### src/rtl/dbg_pkg.sv
// Shared types and default constants for the debug input conditioning block.
package dbg_pkg;

  typedef enum logic [1:0] {
    RUN  = 2'd0,
    HALT = 2'd1,
    STEP = 2'd2
  } dbg_state_t;

  localparam int DBG_SYNC_STAGES     = 2;
  localparam int DBG_DEBOUNCE_CYCLES = 500000;
  localparam int DBG_SEL_W           = 5;
  localparam int DBG_STEP_W          = 16;

endpackage

### src/rtl/dbg_input_cond_if.sv
// Raw board inputs in, conditioned debug levels and core enable out.
interface dbg_input_cond_if
  import dbg_pkg::*;
#(
  parameter int SEL_W = DBG_SEL_W
);

  logic                  sw_debug_raw;
  logic [SEL_W-1:0]      sw_sel_raw;
  logic                  btn_run_raw;
  logic                  btn_step_raw;

  logic                  debug;
  logic [SEL_W-1:0]      debug_input;
  logic                  sel_changed;
  logic                  core_en;
  logic                  halted;
  logic [DBG_STEP_W-1:0] step_cnt;

  // Board / stimulus side
  modport master (
    output sw_debug_raw, sw_sel_raw, btn_run_raw, btn_step_raw,
    input  debug, debug_input, sel_changed, core_en, halted, step_cnt
  );

  // Conditioner side
  modport slave (
    input  sw_debug_raw, sw_sel_raw, btn_run_raw, btn_step_raw,
    output debug, debug_input, sel_changed, core_en, halted, step_cnt
  );

endinterface

### src/rtl/dbg_debounce.sv
// Synchroniser + debounce for one channel; a vector is treated as a single channel.
module dbg_debounce #(
  parameter int WIDTH           = 1,
  parameter int SYNC_STAGES     = 2,
  parameter int DEBOUNCE_CYCLES = 4
) (
  input  logic             clk,
  input  logic             Rst,
  input  logic [WIDTH-1:0] din,
  output logic [WIDTH-1:0] stable,
  output logic             changed
);

  localparam int CNT_W = (DEBOUNCE_CYCLES > 2) ? $clog2(DEBOUNCE_CYCLES) : 1;
  localparam logic [CNT_W-1:0] CNT_LAST = CNT_W'(DEBOUNCE_CYCLES - 1);

  logic [SYNC_STAGES-1:0][WIDTH-1:0] sync_reg;
  logic [WIDTH-1:0]                  synced;
  logic [CNT_W-1:0]                  cnt_reg, cnt_next;
  logic [WIDTH-1:0]                  stable_reg, stable_next;
  logic                              changed_reg, changed_next;

  assign synced = sync_reg[SYNC_STAGES-1];

  // Counting is against the stable value, so a bounce back clears the count,
  // while a change between two non-stable values keeps counting.
  always_comb begin
    cnt_next     = cnt_reg;
    stable_next  = stable_reg;
    changed_next = 1'b0;
    if (synced == stable_reg) begin
      cnt_next = '0;
    end else if (cnt_reg == CNT_LAST) begin
      cnt_next     = '0;
      stable_next  = synced;
      changed_next = 1'b1;  // load only happens when synced differs from stable
    end else begin
      cnt_next = cnt_reg + 1'b1;
    end
  end

  always_ff @(posedge clk) begin
    if (Rst) begin
      sync_reg    <= '0;
      cnt_reg     <= '0;
      stable_reg  <= '0;
      changed_reg <= 1'b0;
    end else begin
      sync_reg    <= {sync_reg[SYNC_STAGES-2:0], din};
      cnt_reg     <= cnt_next;
      stable_reg  <= stable_next;
      changed_reg <= changed_next;
    end
  end

  assign stable  = stable_reg;
  assign changed = changed_reg;

endmodule

### src/rtl/dbg_input_cond.sv
// Debounced debug switches plus run/halt/single-step control of the core clock enable.
module dbg_input_cond
  import dbg_pkg::*;
#(
  parameter int SYNC_STAGES     = DBG_SYNC_STAGES,
  parameter int DEBOUNCE_CYCLES = DBG_DEBOUNCE_CYCLES,
  parameter int SEL_W           = DBG_SEL_W
) (
  input  logic             clk,
  input  logic             Rst,
  dbg_input_cond_if.slave  io
);

  logic             debug_stable;
  logic [SEL_W-1:0] sel_stable;
  logic             sel_changed;
  logic             run_stable;
  logic             step_stable;
  logic [2:0]       unused_changed;

  dbg_debounce #(.WIDTH(1), .SYNC_STAGES(SYNC_STAGES), .DEBOUNCE_CYCLES(DEBOUNCE_CYCLES)) u_debug (
    .clk(clk), .Rst(Rst), .din(io.sw_debug_raw), .stable(debug_stable), .changed(unused_changed[0])
  );

  dbg_debounce #(.WIDTH(SEL_W), .SYNC_STAGES(SYNC_STAGES), .DEBOUNCE_CYCLES(DEBOUNCE_CYCLES)) u_sel (
    .clk(clk), .Rst(Rst), .din(io.sw_sel_raw), .stable(sel_stable), .changed(sel_changed)
  );

  dbg_debounce #(.WIDTH(1), .SYNC_STAGES(SYNC_STAGES), .DEBOUNCE_CYCLES(DEBOUNCE_CYCLES)) u_run (
    .clk(clk), .Rst(Rst), .din(io.btn_run_raw), .stable(run_stable), .changed(unused_changed[1])
  );

  dbg_debounce #(.WIDTH(1), .SYNC_STAGES(SYNC_STAGES), .DEBOUNCE_CYCLES(DEBOUNCE_CYCLES)) u_step (
    .clk(clk), .Rst(Rst), .din(io.btn_step_raw), .stable(step_stable), .changed(unused_changed[2])
  );

  logic                  run_prev_reg, step_prev_reg;
  logic                  run_pulse, step_pulse;
  dbg_state_t            state_reg, state_next;
  logic                  core_en_reg, halted_reg;
  logic [DBG_STEP_W-1:0] step_cnt_reg;

  // Press edges only; releases are ignored
  assign run_pulse  = run_stable  & ~run_prev_reg;
  assign step_pulse = step_stable & ~step_prev_reg;

  always_comb begin
    state_next = state_reg;
    unique case (state_reg)
      HALT: begin
        if (run_pulse)       state_next = RUN;
        else if (step_pulse) state_next = STEP;
      end
      STEP:    state_next = HALT;
      RUN: begin
        if (run_pulse)       state_next = HALT;
      end
      default: state_next = HALT;
    endcase
  end

  // Enable and halted flags are registered from the next state so they track state_reg exactly
  always_ff @(posedge clk) begin
    if (Rst) begin
      state_reg     <= HALT;
      core_en_reg   <= 1'b0;
      halted_reg    <= 1'b1;
      step_cnt_reg  <= '0;
      run_prev_reg  <= 1'b0;
      step_prev_reg <= 1'b0;
    end else begin
      state_reg     <= state_next;
      core_en_reg   <= (state_next != HALT);
      halted_reg    <= (state_next == HALT);
      run_prev_reg  <= run_stable;
      step_prev_reg <= step_stable;
      if (state_reg == STEP) step_cnt_reg <= step_cnt_reg + 1'b1;
    end
  end

  assign io.debug       = debug_stable;
  assign io.debug_input = sel_stable;
  assign io.sel_changed = sel_changed;
  assign io.core_en     = core_en_reg;
  assign io.halted      = halted_reg;
  assign io.step_cnt    = step_cnt_reg;

endmodule

### src/flat_wrapper.sv
// flat-port wrapper written by rule: the top's interface ports become plain ports
module dbg_input_cond_flat import dbg_pkg::*;
#(
  parameter int SYNC_STAGES     = DBG_SYNC_STAGES,
  parameter int DEBOUNCE_CYCLES = DBG_DEBOUNCE_CYCLES,
  parameter int SEL_W           = DBG_SEL_W
)
  (clk, Rst, io_sw_debug_raw, io_sw_sel_raw, io_btn_run_raw, io_btn_step_raw, io_debug, io_debug_input, io_sel_changed, io_core_en, io_halted, io_step_cnt);
  dbg_input_cond_if #(.SEL_W(SEL_W)) io_i ();
  input  logic clk;
  input  logic Rst;
  input wire logic [$bits(io_i.sw_debug_raw)-1:0] io_sw_debug_raw;
  input wire logic [$bits(io_i.sw_sel_raw)-1:0] io_sw_sel_raw;
  input wire logic [$bits(io_i.btn_run_raw)-1:0] io_btn_run_raw;
  input wire logic [$bits(io_i.btn_step_raw)-1:0] io_btn_step_raw;
  output wire logic [$bits(io_i.debug)-1:0] io_debug;
  output wire logic [$bits(io_i.debug_input)-1:0] io_debug_input;
  output wire logic [$bits(io_i.sel_changed)-1:0] io_sel_changed;
  output wire logic [$bits(io_i.core_en)-1:0] io_core_en;
  output wire logic [$bits(io_i.halted)-1:0] io_halted;
  output wire logic [$bits(io_i.step_cnt)-1:0] io_step_cnt;
  assign io_i.sw_debug_raw = io_sw_debug_raw;
  assign io_i.sw_sel_raw = io_sw_sel_raw;
  assign io_i.btn_run_raw = io_btn_run_raw;
  assign io_i.btn_step_raw = io_btn_step_raw;
  assign io_debug = io_i.debug;
  assign io_debug_input = io_i.debug_input;
  assign io_sel_changed = io_i.sel_changed;
  assign io_core_en = io_i.core_en;
  assign io_halted = io_i.halted;
  assign io_step_cnt = io_i.step_cnt;
  dbg_input_cond #(.SYNC_STAGES(SYNC_STAGES), .DEBOUNCE_CYCLES(DEBOUNCE_CYCLES), .SEL_W(SEL_W)) u_core (.clk(clk), .Rst(Rst), .io(io_i));
endmodule
### config.mk
export PLATFORM = ihp-sg13g2
export DESIGN_NAME = dbg_input_cond_flat
export DESIGN_NICKNAME = d
export VERILOG_FILES = /design/src/rtl/dbg_pkg.sv /design/src/rtl/dbg_input_cond_if.sv /design/src/rtl/dbg_debounce.sv /design/src/rtl/dbg_input_cond.sv /design/src/flat_wrapper.sv
export SDC_FILE = /design/constraint.sdc
export NUM_CORES = 1
export LEC_CHECK = 0
export BUFFER_PORTS_ARGS = -buffer_cell sg13g2_buf_1
export CAP_MARGIN = 20
export CELL_PAD_IN_SITES_DETAIL_PLACEMENT = 1
export CELL_PAD_IN_SITES_GLOBAL_PLACEMENT = 1
export CORE_MARGIN = 30
export CORE_UTILIZATION = 25
export DETAILED_ROUTE_END_ITERATION = 8
export PLACE_DENSITY_LB_ADDON = 0.1
export SYNTH_ARGS = -nofsm -noshare
export SYNTH_HDL_FRONTEND = slang
export SYNTH_SLANG_ARGS = --single-unit
### constraint.sdc
create_clock -name clk -period 1.53 [get_ports clk]
set_input_delay 0.153 -clock clk [delete_from_list [all_inputs] [get_ports clk]]
set_output_delay 0.153 -clock clk [all_outputs]
set_load 0.1 [all_outputs]
== Word-level counts from Yosys, hierarchy flattened ==
Cells that the tools add are included.

* Register bits after elaboration: 123
* Output and inout port bits: 25
* Logic and storage cells: 63
* Bits of input ports: 10

* Reductions and logical operators: 10
* $add $sub $neg: 5
* Muxes and demuxes: 5
* Bitwise operators: 8
* Equal/unequal tests: 12

{| class="wikitable"
|+ Operator list
! cell !! number
|-
| adder 19 x 1 -> 19 bit, second input constant || 4
|-
| equality test 19 bit, second input constant || 4
|-
| adder 16 x 1 -> 16 bit, second input constant || 1
|-
| OR reduction 3 bit || 4
|-
| AND reduction 2 bit || 4
|-
| 2-to-1 mux 2 bit || 3
|-
| inverter 1 bit || 6
|-
| equality test 5 bit || 1
|-
| equality test 2 x 1 -> 1 bit, second input constant || 2
|-
| one-hot mux 2 bit (2 select lines) || 1
|-
| equality test 1 bit || 3
|-
| AND 1 bit || 2
|-
| equality test 2 bit, second input constant || 1
|-
| logical NOT 2 bit || 1
|-
| != test 2 x 1 -> 1 bit, second input constant || 1
|-
| OR reduction 2 bit || 1
|-
| 2-to-1 mux 1 bit || 1
|}

== Longest topological paths before layout ==
Gate-level depths: netlist (run 1).

* Word-level depth: 6
* Mapped depth: 10
* Mapped depth without buffers: 5

== Cells and area by module ==
From an unflattened synthesis (run 1), not the netlist that was laid out.

* Cell total of the unflattened synthesis: 614
* Area, all modules: 11,419.8 um^2

{| class="wikitable"
|+ Modules (own cells, without submodules)
! module !! area each (um^2) !! times used !! cells each
|-
| dbg_debounce at u_core.u_debug ... || 2,229.9 || 3 || 122
|-
| dbg_debounce at u_core.u_sel || 2,884.9 || 1 || 146
|-
| dbg_input_cond || 1,845.2 || 1 || 102
|}

== Worst setup path after synthesis (run 1) ==
Ideal clock, no wire load.

* Path type: reg-to-reg
* From: reg u_core.step_cnt_reg[0], in the netlist u_core.io.step_cnt[0]
* To: reg u_core.step_cnt_reg[11], in the netlist u_core.io.step_cnt[11]
* Arrival time: 1.424 ns
* Setup slack: -0.018 ns
* Data required time: 1.406 ns
* Stages on the path, launching flop included: 6
* Library setup time: 0.124 ns
* Cells stage by stage: dfrbpq_1 -> nand3_1 -> nor4_2 -> nand4_1 -> xor2_1 -> nor2_1

* Cells in the longest elaborated chain, start to end: 1

{| class="wikitable"
|+ Ends and longest elaborated chain
! item !! line !! text
|-
| start: declaration || dbg_input_cond.sv:41 || <nowiki>logic [DBG_STEP_W-1:0] step_cnt_reg;</nowiki>
|-
| start signal: assignment || dbg_input_cond.sv:77 || <nowiki>if (state_reg == STEP) step_cnt_reg <= step_cnt_reg + 1'b1;</nowiki>
|-
| adder 16 x 1 -> 16 bit || dbg_input_cond.sv:77 ||
|}

Every way passes these cells.
A chain may end at the register's enable or synchronous reset.

== Final worst setup path (run 1) ==
* From: reg u_core.u_step.cnt_reg[0]
* To: reg u_core.u_step.cnt_reg[17]

* Cells in the longest elaborated chain, start to end: 2
* Elaborated cells between the ends (all ways): 3
* Those cells by class: add/sub: 1; eq/ne: 1; reduce/logical: 1

{| class="wikitable"
|+ Ends and longest elaborated chain
! item !! line !! text
|-
| start: declaration || dbg_debounce.sv:19 || <nowiki>logic [CNT_W-1:0] cnt_reg, cnt_next;</nowiki>
|-
| start signal: assignment || dbg_debounce.sv:50 || <nowiki>cnt_reg <= cnt_next;</nowiki>
|-
| parallel branches: the longest is 2 deep, another holds adder 19 x 1 -> 19 bit || -- ||
|}

Several ways; the timed one is not identified.

==> flow_summary_export.csv, run 1 <==
group,metric,value,unit
run_status,outcome,"finished with violations",
run_status,violations,"max-fanout violations",
setup_path,cp_cell_sequence,"nand4_1, buf_1, nor2_1, and4_1, or3_1, buf_1, nor2_1",
layout,utilization,32.0,%
synthesis,syn_area,0.0104,mm2
detailed_routing,dr.pass1.iters,4,
clock_network,clkTransAtPathRegs,0.02,ns
layout,multi_input_area,0.00399,mm2
timing,worst_slew_pin_slew,0.458,ns
place,routabilityCongestion,0.467,
setup_path,critPathMaxFanout,8,
power_and_ir_drop,ir_drop,7.06,mV
synthesis,synth_top_cell_by_area,"dfrbpq_1",
timing,slew_headroom,81.7,%
setup_path,path_buf_inv,2,
layout,areaGrowthSynthToFinish,25.9,%
timing,clock_skew,0.00400,ns
detailed_routing,drtAntennaViolNets,0,
layout,fillCellCount,2833,
timing,setup_viol,0,
layout,n_antenna_cell,0,
synthesis,synth-compound-area-share,1.38,%
timing,post-route-min-period,1.30,ns
global_routing,grt_pass1_wl,27.6,mm
layout,mostFrequentLayoutCell,"tiehi",
synthesis,yosysUniqueCellTypes,29,
synthesis,ys_seq_area_share,57.7,%
timing,finalCritPeriodShare,85.2,%
detailed_routing,wire_per_inst,22.2,um
timing,final.setup.tns,0,ns
global_routing,antenna_found_initial,0,
power_and_ir_drop,p_per_area,674,mW/mm2
setup_path,crit_type,"register to register",
clock_network,cts_buffer_depth,3,
synthesis,synth_comb_area_leader,"simple AND/OR/NAND/NOR gates",
floorplanning,die_area,0.0694,mm2
timing,drv_fanout,1,
global_routing,overflow,0,
clock_network,cts_tree,"built",
floorplanning,die_y,264,um
setup_path,cp.required,1.77,ns
timing,fin_hold_ws,0.0730,ns
setup_path,critPathTopFamily,"simple AND/OR/NAND/NOR gates",
clock_network,cts_sinks,122,
synthesis,yosysWarnings,1,
clock_network,cts_buffers,49,
timing,rsz0062_at_grt,"false",
layout,final_nets,772,
global_routing,grt_usage,3.44,%
detailed_routing,drt_iter0_markers,110,
floorplanning,die_w,264,um
detailed_routing,vias_per_cell,5.10,
clock_network,clk_latency,0.36,ns
floorplanning,tap-cell-count,0,
synthesis,synth_cells,550,
clock_network,cts_max_level,5,
setup_path,slowest_stage,"dfrbpq_1",
setup_path,start_kind,"register",
synthesis,syn_avg_cell_area,18.8,um2
timing,hold_violations,0,
floorplanning,initial_utilization,25.5,%
detailed_routing,routed_wirelength,17.0,mm
detailed_routing,route.metal4.wl,6,um
power_and_ir_drop,power,8.78,mW
timing,max_freq,767,MHz
synthesis,synth_top_area_share,57.7,%
detailed_routing,drc_errors,0,
floorplanning,core-area,0.0407,mm2
global_routing,grt_start_max_net_pins,17,
layout,final_cell_mix,"tiehi (122), dfrbpq_1 (120), nor2_1 (97), buf_1 (57), xor2_1 (49)",
floorplanning,rows,53,
timing,finalMaxSlewViolations,0,
power_and_ir_drop,p_leak,1740,nW
setup_path,slowest_delay,0.22,ns
setup_path,setup.worst_path.end_class,"register",
synthesis,synth_simple_gate_area_share,24.0,%
detailed_routing,wl_metal3,6.97,mm
floorplanning,io_pins,35,
layout,seq_area,0.00598,mm2
global_routing,grt_pass1_vias,4365,
flow_run,max-cap-violations,0,
clock_network,cts_root_buf,"buf_8",
synthesis,synthTopCellsByArea,"dfrbpq_1 (58%), xor2_1 (6.9%), nor2_1 (6.8%)",
synthesis,synth-seq-cells,122,
detailed_routing,num_vias,3903,
worst_hold_path,hold_class,"input pin to register",
place,port_buffers,34,
place,place_hpwl,12.7,mm
setup_path,cp.arrival,1.54,ns
synthesis,muxShareOfSynthArea,0.175,%
layout,drive_gt1_share,7.44,%
synthesis,synth-xor-area-share,12.9,%
detailed_routing,drt-metal2-wl,10.0,mm
[cells in the mapped netlist (all sizes together)]
master and n:
nand2b 9, or2 3, nand3 25, or3 4, inv 15, dfrbpq 122, nand4 21, nand2 38
tiehi 1, o21ai 5, nand3b 4, nor4 17, and2 7, xnor2 43, nor2b 23, buf 27
mux2 1, xor2 49, nor2 97, and3 8, a21oi 8, nor3 11, and4 10, a21o 2
[what timing repair did]
item | CTS | global route
hold buffers | 8 | 0
setup buffers | 0 | 0
endpoints found under the setup margin | 0 | 0
hold endpoints to repair | 8 | 0
gates resized for setup | 0 | 0
[worst reg2reg max path, stage delays in order, from the launching register on]
cell and delay (ns):
dfrbpq_1 0.22, nand4_1 0.12, buf_1 0.14, nor2_1 0.10
and4_1 0.19, or3_1 0.14, buf_1 0.19, nor2_1 0.08
[area by class of cell]
cell class                 count  share of cell area [%]
multi-input combinational    385                    30.6
inverter                      15                   0.626
tie                          122                    6.79
timing repair buffer          67                    4.32
clock buffer                  49                    11.5
sequential                   122                    45.9
clock inverter                 6                   0.251
[path summary, 6_finish.rpt]
| kind | start | endpoint | slack, ns | depth (start not counted) |
|---|---|---|---|---|
| min reg2reg | u_core.u_sel.sync_reg[3] | u_core.u_sel.synced[3] | 0.26 | 1 |
| min | Rst | u_core.u_sel.stable[0] | 0.07 | 2 |
| max reg2reg | u_core.u_step.cnt_reg[0] | u_core.u_step.cnt_reg[17] | 0.23 | 7 |
| max | u_core.u_step.cnt_reg[0] | u_core.u_step.cnt_reg[17] | 0.23 | 7 |
[stage by stage]
stage | instances | cell area [um2] | setup slack [ns]
after floorplan | 671 | 11200 | 0.0183
after global placement | 703 | 11400 | 0.200
after detailed placement | 703 | 11400 | 0.192
after CTS | 766 | 13000 | 0.175
after global routing | 766 | 13000 | 0.0620
final | 766 | 13000 | 0.226
[routing by layer]
layer	vias to the layer above	part of all wire (%)	global-route usage (%)
Metal1	2229	-	-
Metal2	1670	59	8.72
Metal3	4	41	5.38
Metal4	0	0.035	0
Metal5	-	0	0
[where the power goes]
part / internal [mW] / total [mW] / switching (mW)
logic: 0.0397 / 0.112 / 0.0725
registers: 4.35 / 4.36 / 0.0101
clock network: 3.10 / 4.31 / 1.21
[cell families (layout without fill, tap and decap cells)]
| group | count (synthesis) | after routing |
|---|---|---|
| flops | 122 | 122 |
| other cells | 1 | 122 |
| xor+xnor | 92 | 92 |
| mux | 1 | 1 |
| simple gates | 277 | 277 |
| buf+inv | 42 | 137 |
| compound gates | 15 | 15 |
Note: power is estimated with default switching activity, not from simulation.
==> inputs of run 2 (changes only) <==
CORE_MARGIN = 20   (was 30)
==> flow_summary_export.csv, run 2 (same netlist as run 1, synthesis figures left out) <==
group,metric,value,unit
floorplanning,die_area,0.0593,mm2
setup_path,rr_endpoint,"u_core.u_sel.cnt_reg[17]",
worst_hold_path,hold_class,"input pin to register",
floorplanning,tap-cell-count,0,
floorplanning,core-area,0.0407,mm2
layout,areaGrowthSynthToFinish,26.4,%
floorplanning,initial_utilization,25.5,%
setup_path,slowest_stage,"nand4_1",
floorplanning,rows,53,
setup_path,critPathMaxFanout,6,
layout,utilization,32.2,%
setup_path,cp.arrival,1.58,ns
layout,final_cell_mix,"tiehi (122), dfrbpq_1 (120), nor2_1 (97), buf_1 (58), xor2_1 (49)",
power_and_ir_drop,ir_drop,6.15,mV
clock_network,cts_buffers,49,
power_and_ir_drop,p_leak,1730,nW
power_and_ir_drop,p_per_area,672,mW/mm2
place,port_buffers,34,
timing,final.setup.tns,0,ns
run_status,violations,"max-fanout violations",
global_routing,grt_usage,3.95,%
layout,final_nets,773,
global_routing,grt_pass1_wl,27.3,mm
layout,mostFrequentLayoutCell,"tiehi",
timing,clock_skew,0.0125,ns
layout,drive_gt1_share,7.67,%
power_and_ir_drop,power_switching_share,14.6,%
timing,rsz0062_at_grt,"false",
clock_network,ctsResizeCount,0,
global_routing,overflow,0,
timing,setup_viol,0,
detailed_routing,vias_per_cell,5.12,
clock_network,cts_tree,"built",
setup_path,cp.required,1.77,ns
setup_path,cp_cell_sequence,"nand4_1, nor4_2, nand3_1, xor2_1, nor2_1",
floorplanning,io_pins,35,
timing,hold_violations,0,
power_and_ir_drop,seq_power_share,49.5,%
timing,drv_fanout,1,
setup_path,setup.worst_path.end_class,"register",
clock_network,clk_latency,0.37,ns
detailed_routing,routed_wirelength,16.5,mm
setup_path,setup.worst_path.start,"u_core.u_sel.cnt_reg[5]",
detailed_routing,num_vias,3938,
power_and_ir_drop,combinationalPowerShare,1.3,%
clock_network,clkTransAtPathRegs,0.02,ns
global_routing,grt_start_max_net_pins,17,
setup_path,crit_type,"register to register",
global_routing,grt_pass1_vias,4509,
global_routing,antenna_found_initial,0,
detailed_routing,wire_per_inst,21.5,um
timing,finalMaxSlewViolations,0,
detailed_routing,dr.pass1.iters,4,
timing,worst_slew_pin_slew,0.473,ns
run_status,outcome,"finished with violations",
power_and_ir_drop,power.internal,7.51,mW
setup_path,r2r-start,"u_core.u_sel.cnt_reg[5]",
flow_run,max-cap-violations,0,
timing,finalCritPeriodShare,87.2,%
layout,n_antenna_cell,0,
clock_network,cts_max_level,5,
setup_path,slowest_delay,0.33,ns
place,place_hpwl,12.0,mm
floorplanning,die_w,244,um
timing,slew_headroom,81.1,%
detailed_routing,drt-metal2-wl,9.42,mm
clock_network,cts_buffer_depth,3,
setup_path,reg2regPathDepth,5,
detailed_routing,route.metal4.wl,0,um
detailed_routing,wl_metal3,7.10,mm
detailed_routing,top_layer,"Metal3",
detailed_routing,drtAntennaViolNets,0,
power_and_ir_drop,switchingPower,1.29,mW
detailed_routing,drt_iter0_markers,90,
detailed_routing,drc_errors,0,
place,routabilityCongestion,0.473,
power_and_ir_drop,clock_power_share,49.2,%
setup_path,start_kind,"register",
timing,max_freq,749,MHz
setup_path,rrSetupSlack,0.20,ns
timing,post-route-min-period,1.33,ns
clock_network,cts_root_buf,"buf_8",
setup_path,crit_end,"u_core.u_sel.cnt_reg[17]",
floorplanning,die_y,244,um
clock_network,cts_sinks,122,
==> run 2: changes by cell type in the layout (fill, tap and decap cells not counted), sizes merged <==
| cell | change |
|---|---|
| buf | +3 |
==> run 2: final cells by class <==
type                       count  area [um2]
tie                          122         885
clock inverter                 6        32.7
sequential                   122        5980
timing repair buffer          68         608
inverter                      15        81.6
fill                        2866       27600
multi-input combinational    385        3990
clock buffer                  51        1520
==> run 2: worst min-delay path by stage <==
stage | from | end | slack, ns | cells past startpoint
6_report | Rst | u_core.u_sel.synced[0] | 0.07 | 2
5_1_grt | Rst | u_core.u_sel.synced[0] | 0.09 | 2
4_1_cts | Rst | u_core.u_sel.synced[0] | 0.08 | 2
3_5_place_dp | u_core.u_debug.sync_reg[0] | u_core.u_debug.synced | 0.25 | 1
3_3_place_gp | u_core.u_debug.sync_reg[0] | u_core.u_debug.synced | 0.25 | 1
2_1_floorplan | io_sw_debug_raw | u_core.u_debug.sync_reg[0] | 0.24 | 1
==> run 2: stage by stage <==
step | setup slack [ns] | instance area [um2] | std cells | total power [mW] | hold WS [ns]
after floorplan | 0.0183 | 11200 | 671 | 4.48 | 0.243
after global placement | 0.178 | 11400 | 702 | 4.49 | 0.248
after detailed placement | 0.0531 | 11400 | 702 | 4.49 | 0.252
after CTS | 0.0346 | 13100 | 767 | 8.90 | 0.0823
after global routing | 0.0421 | 13100 | 769 | 9.10 | 0.0905
final | 0.195 | 13100 | 769 | 8.79 | 0.0723
==> run 2: per-layer routing <==
layer   vias up  global-route usage (%)
Metal2     1713                    9.75
Metal4        0                       0
Metal5        -                       0
Metal3        0                    6.40
Metal1     2225                       -
==> run 2: power by group through the flow <==
stage / Combinational [mW] / Clock (mW) / Sequential, mW
2_1_floorplan: 0.0901 / 0 / 4.38
3_3_place_gp: 0.0985 / 0 / 4.39
3_5_place_dp: 0.0991 / 0 / 4.39
4_1_cts: 0.112 / 4.43 / 4.36
5_1_grt: 0.132 / 4.62 / 4.36
6_report: 0.112 / 4.32 / 4.36
==> run 2: worst max-delay path: cells and delay by family (launching register included) <==
family,cells,cell delay (ns)
flip-flops,1,0.24
XOR/XNOR,1,0.12
AND/OR/NAND/NOR,4,0.84
==> run 2: repair_timing <==
| action | CTS | global route |
|---|---|---|
| hold endpoints to repair | 8 | 0 |
| setup buffers | 0 | 2 |
| endpoints found under the setup margin | 0 | 16 |
| hold buffers | 8 | 0 |
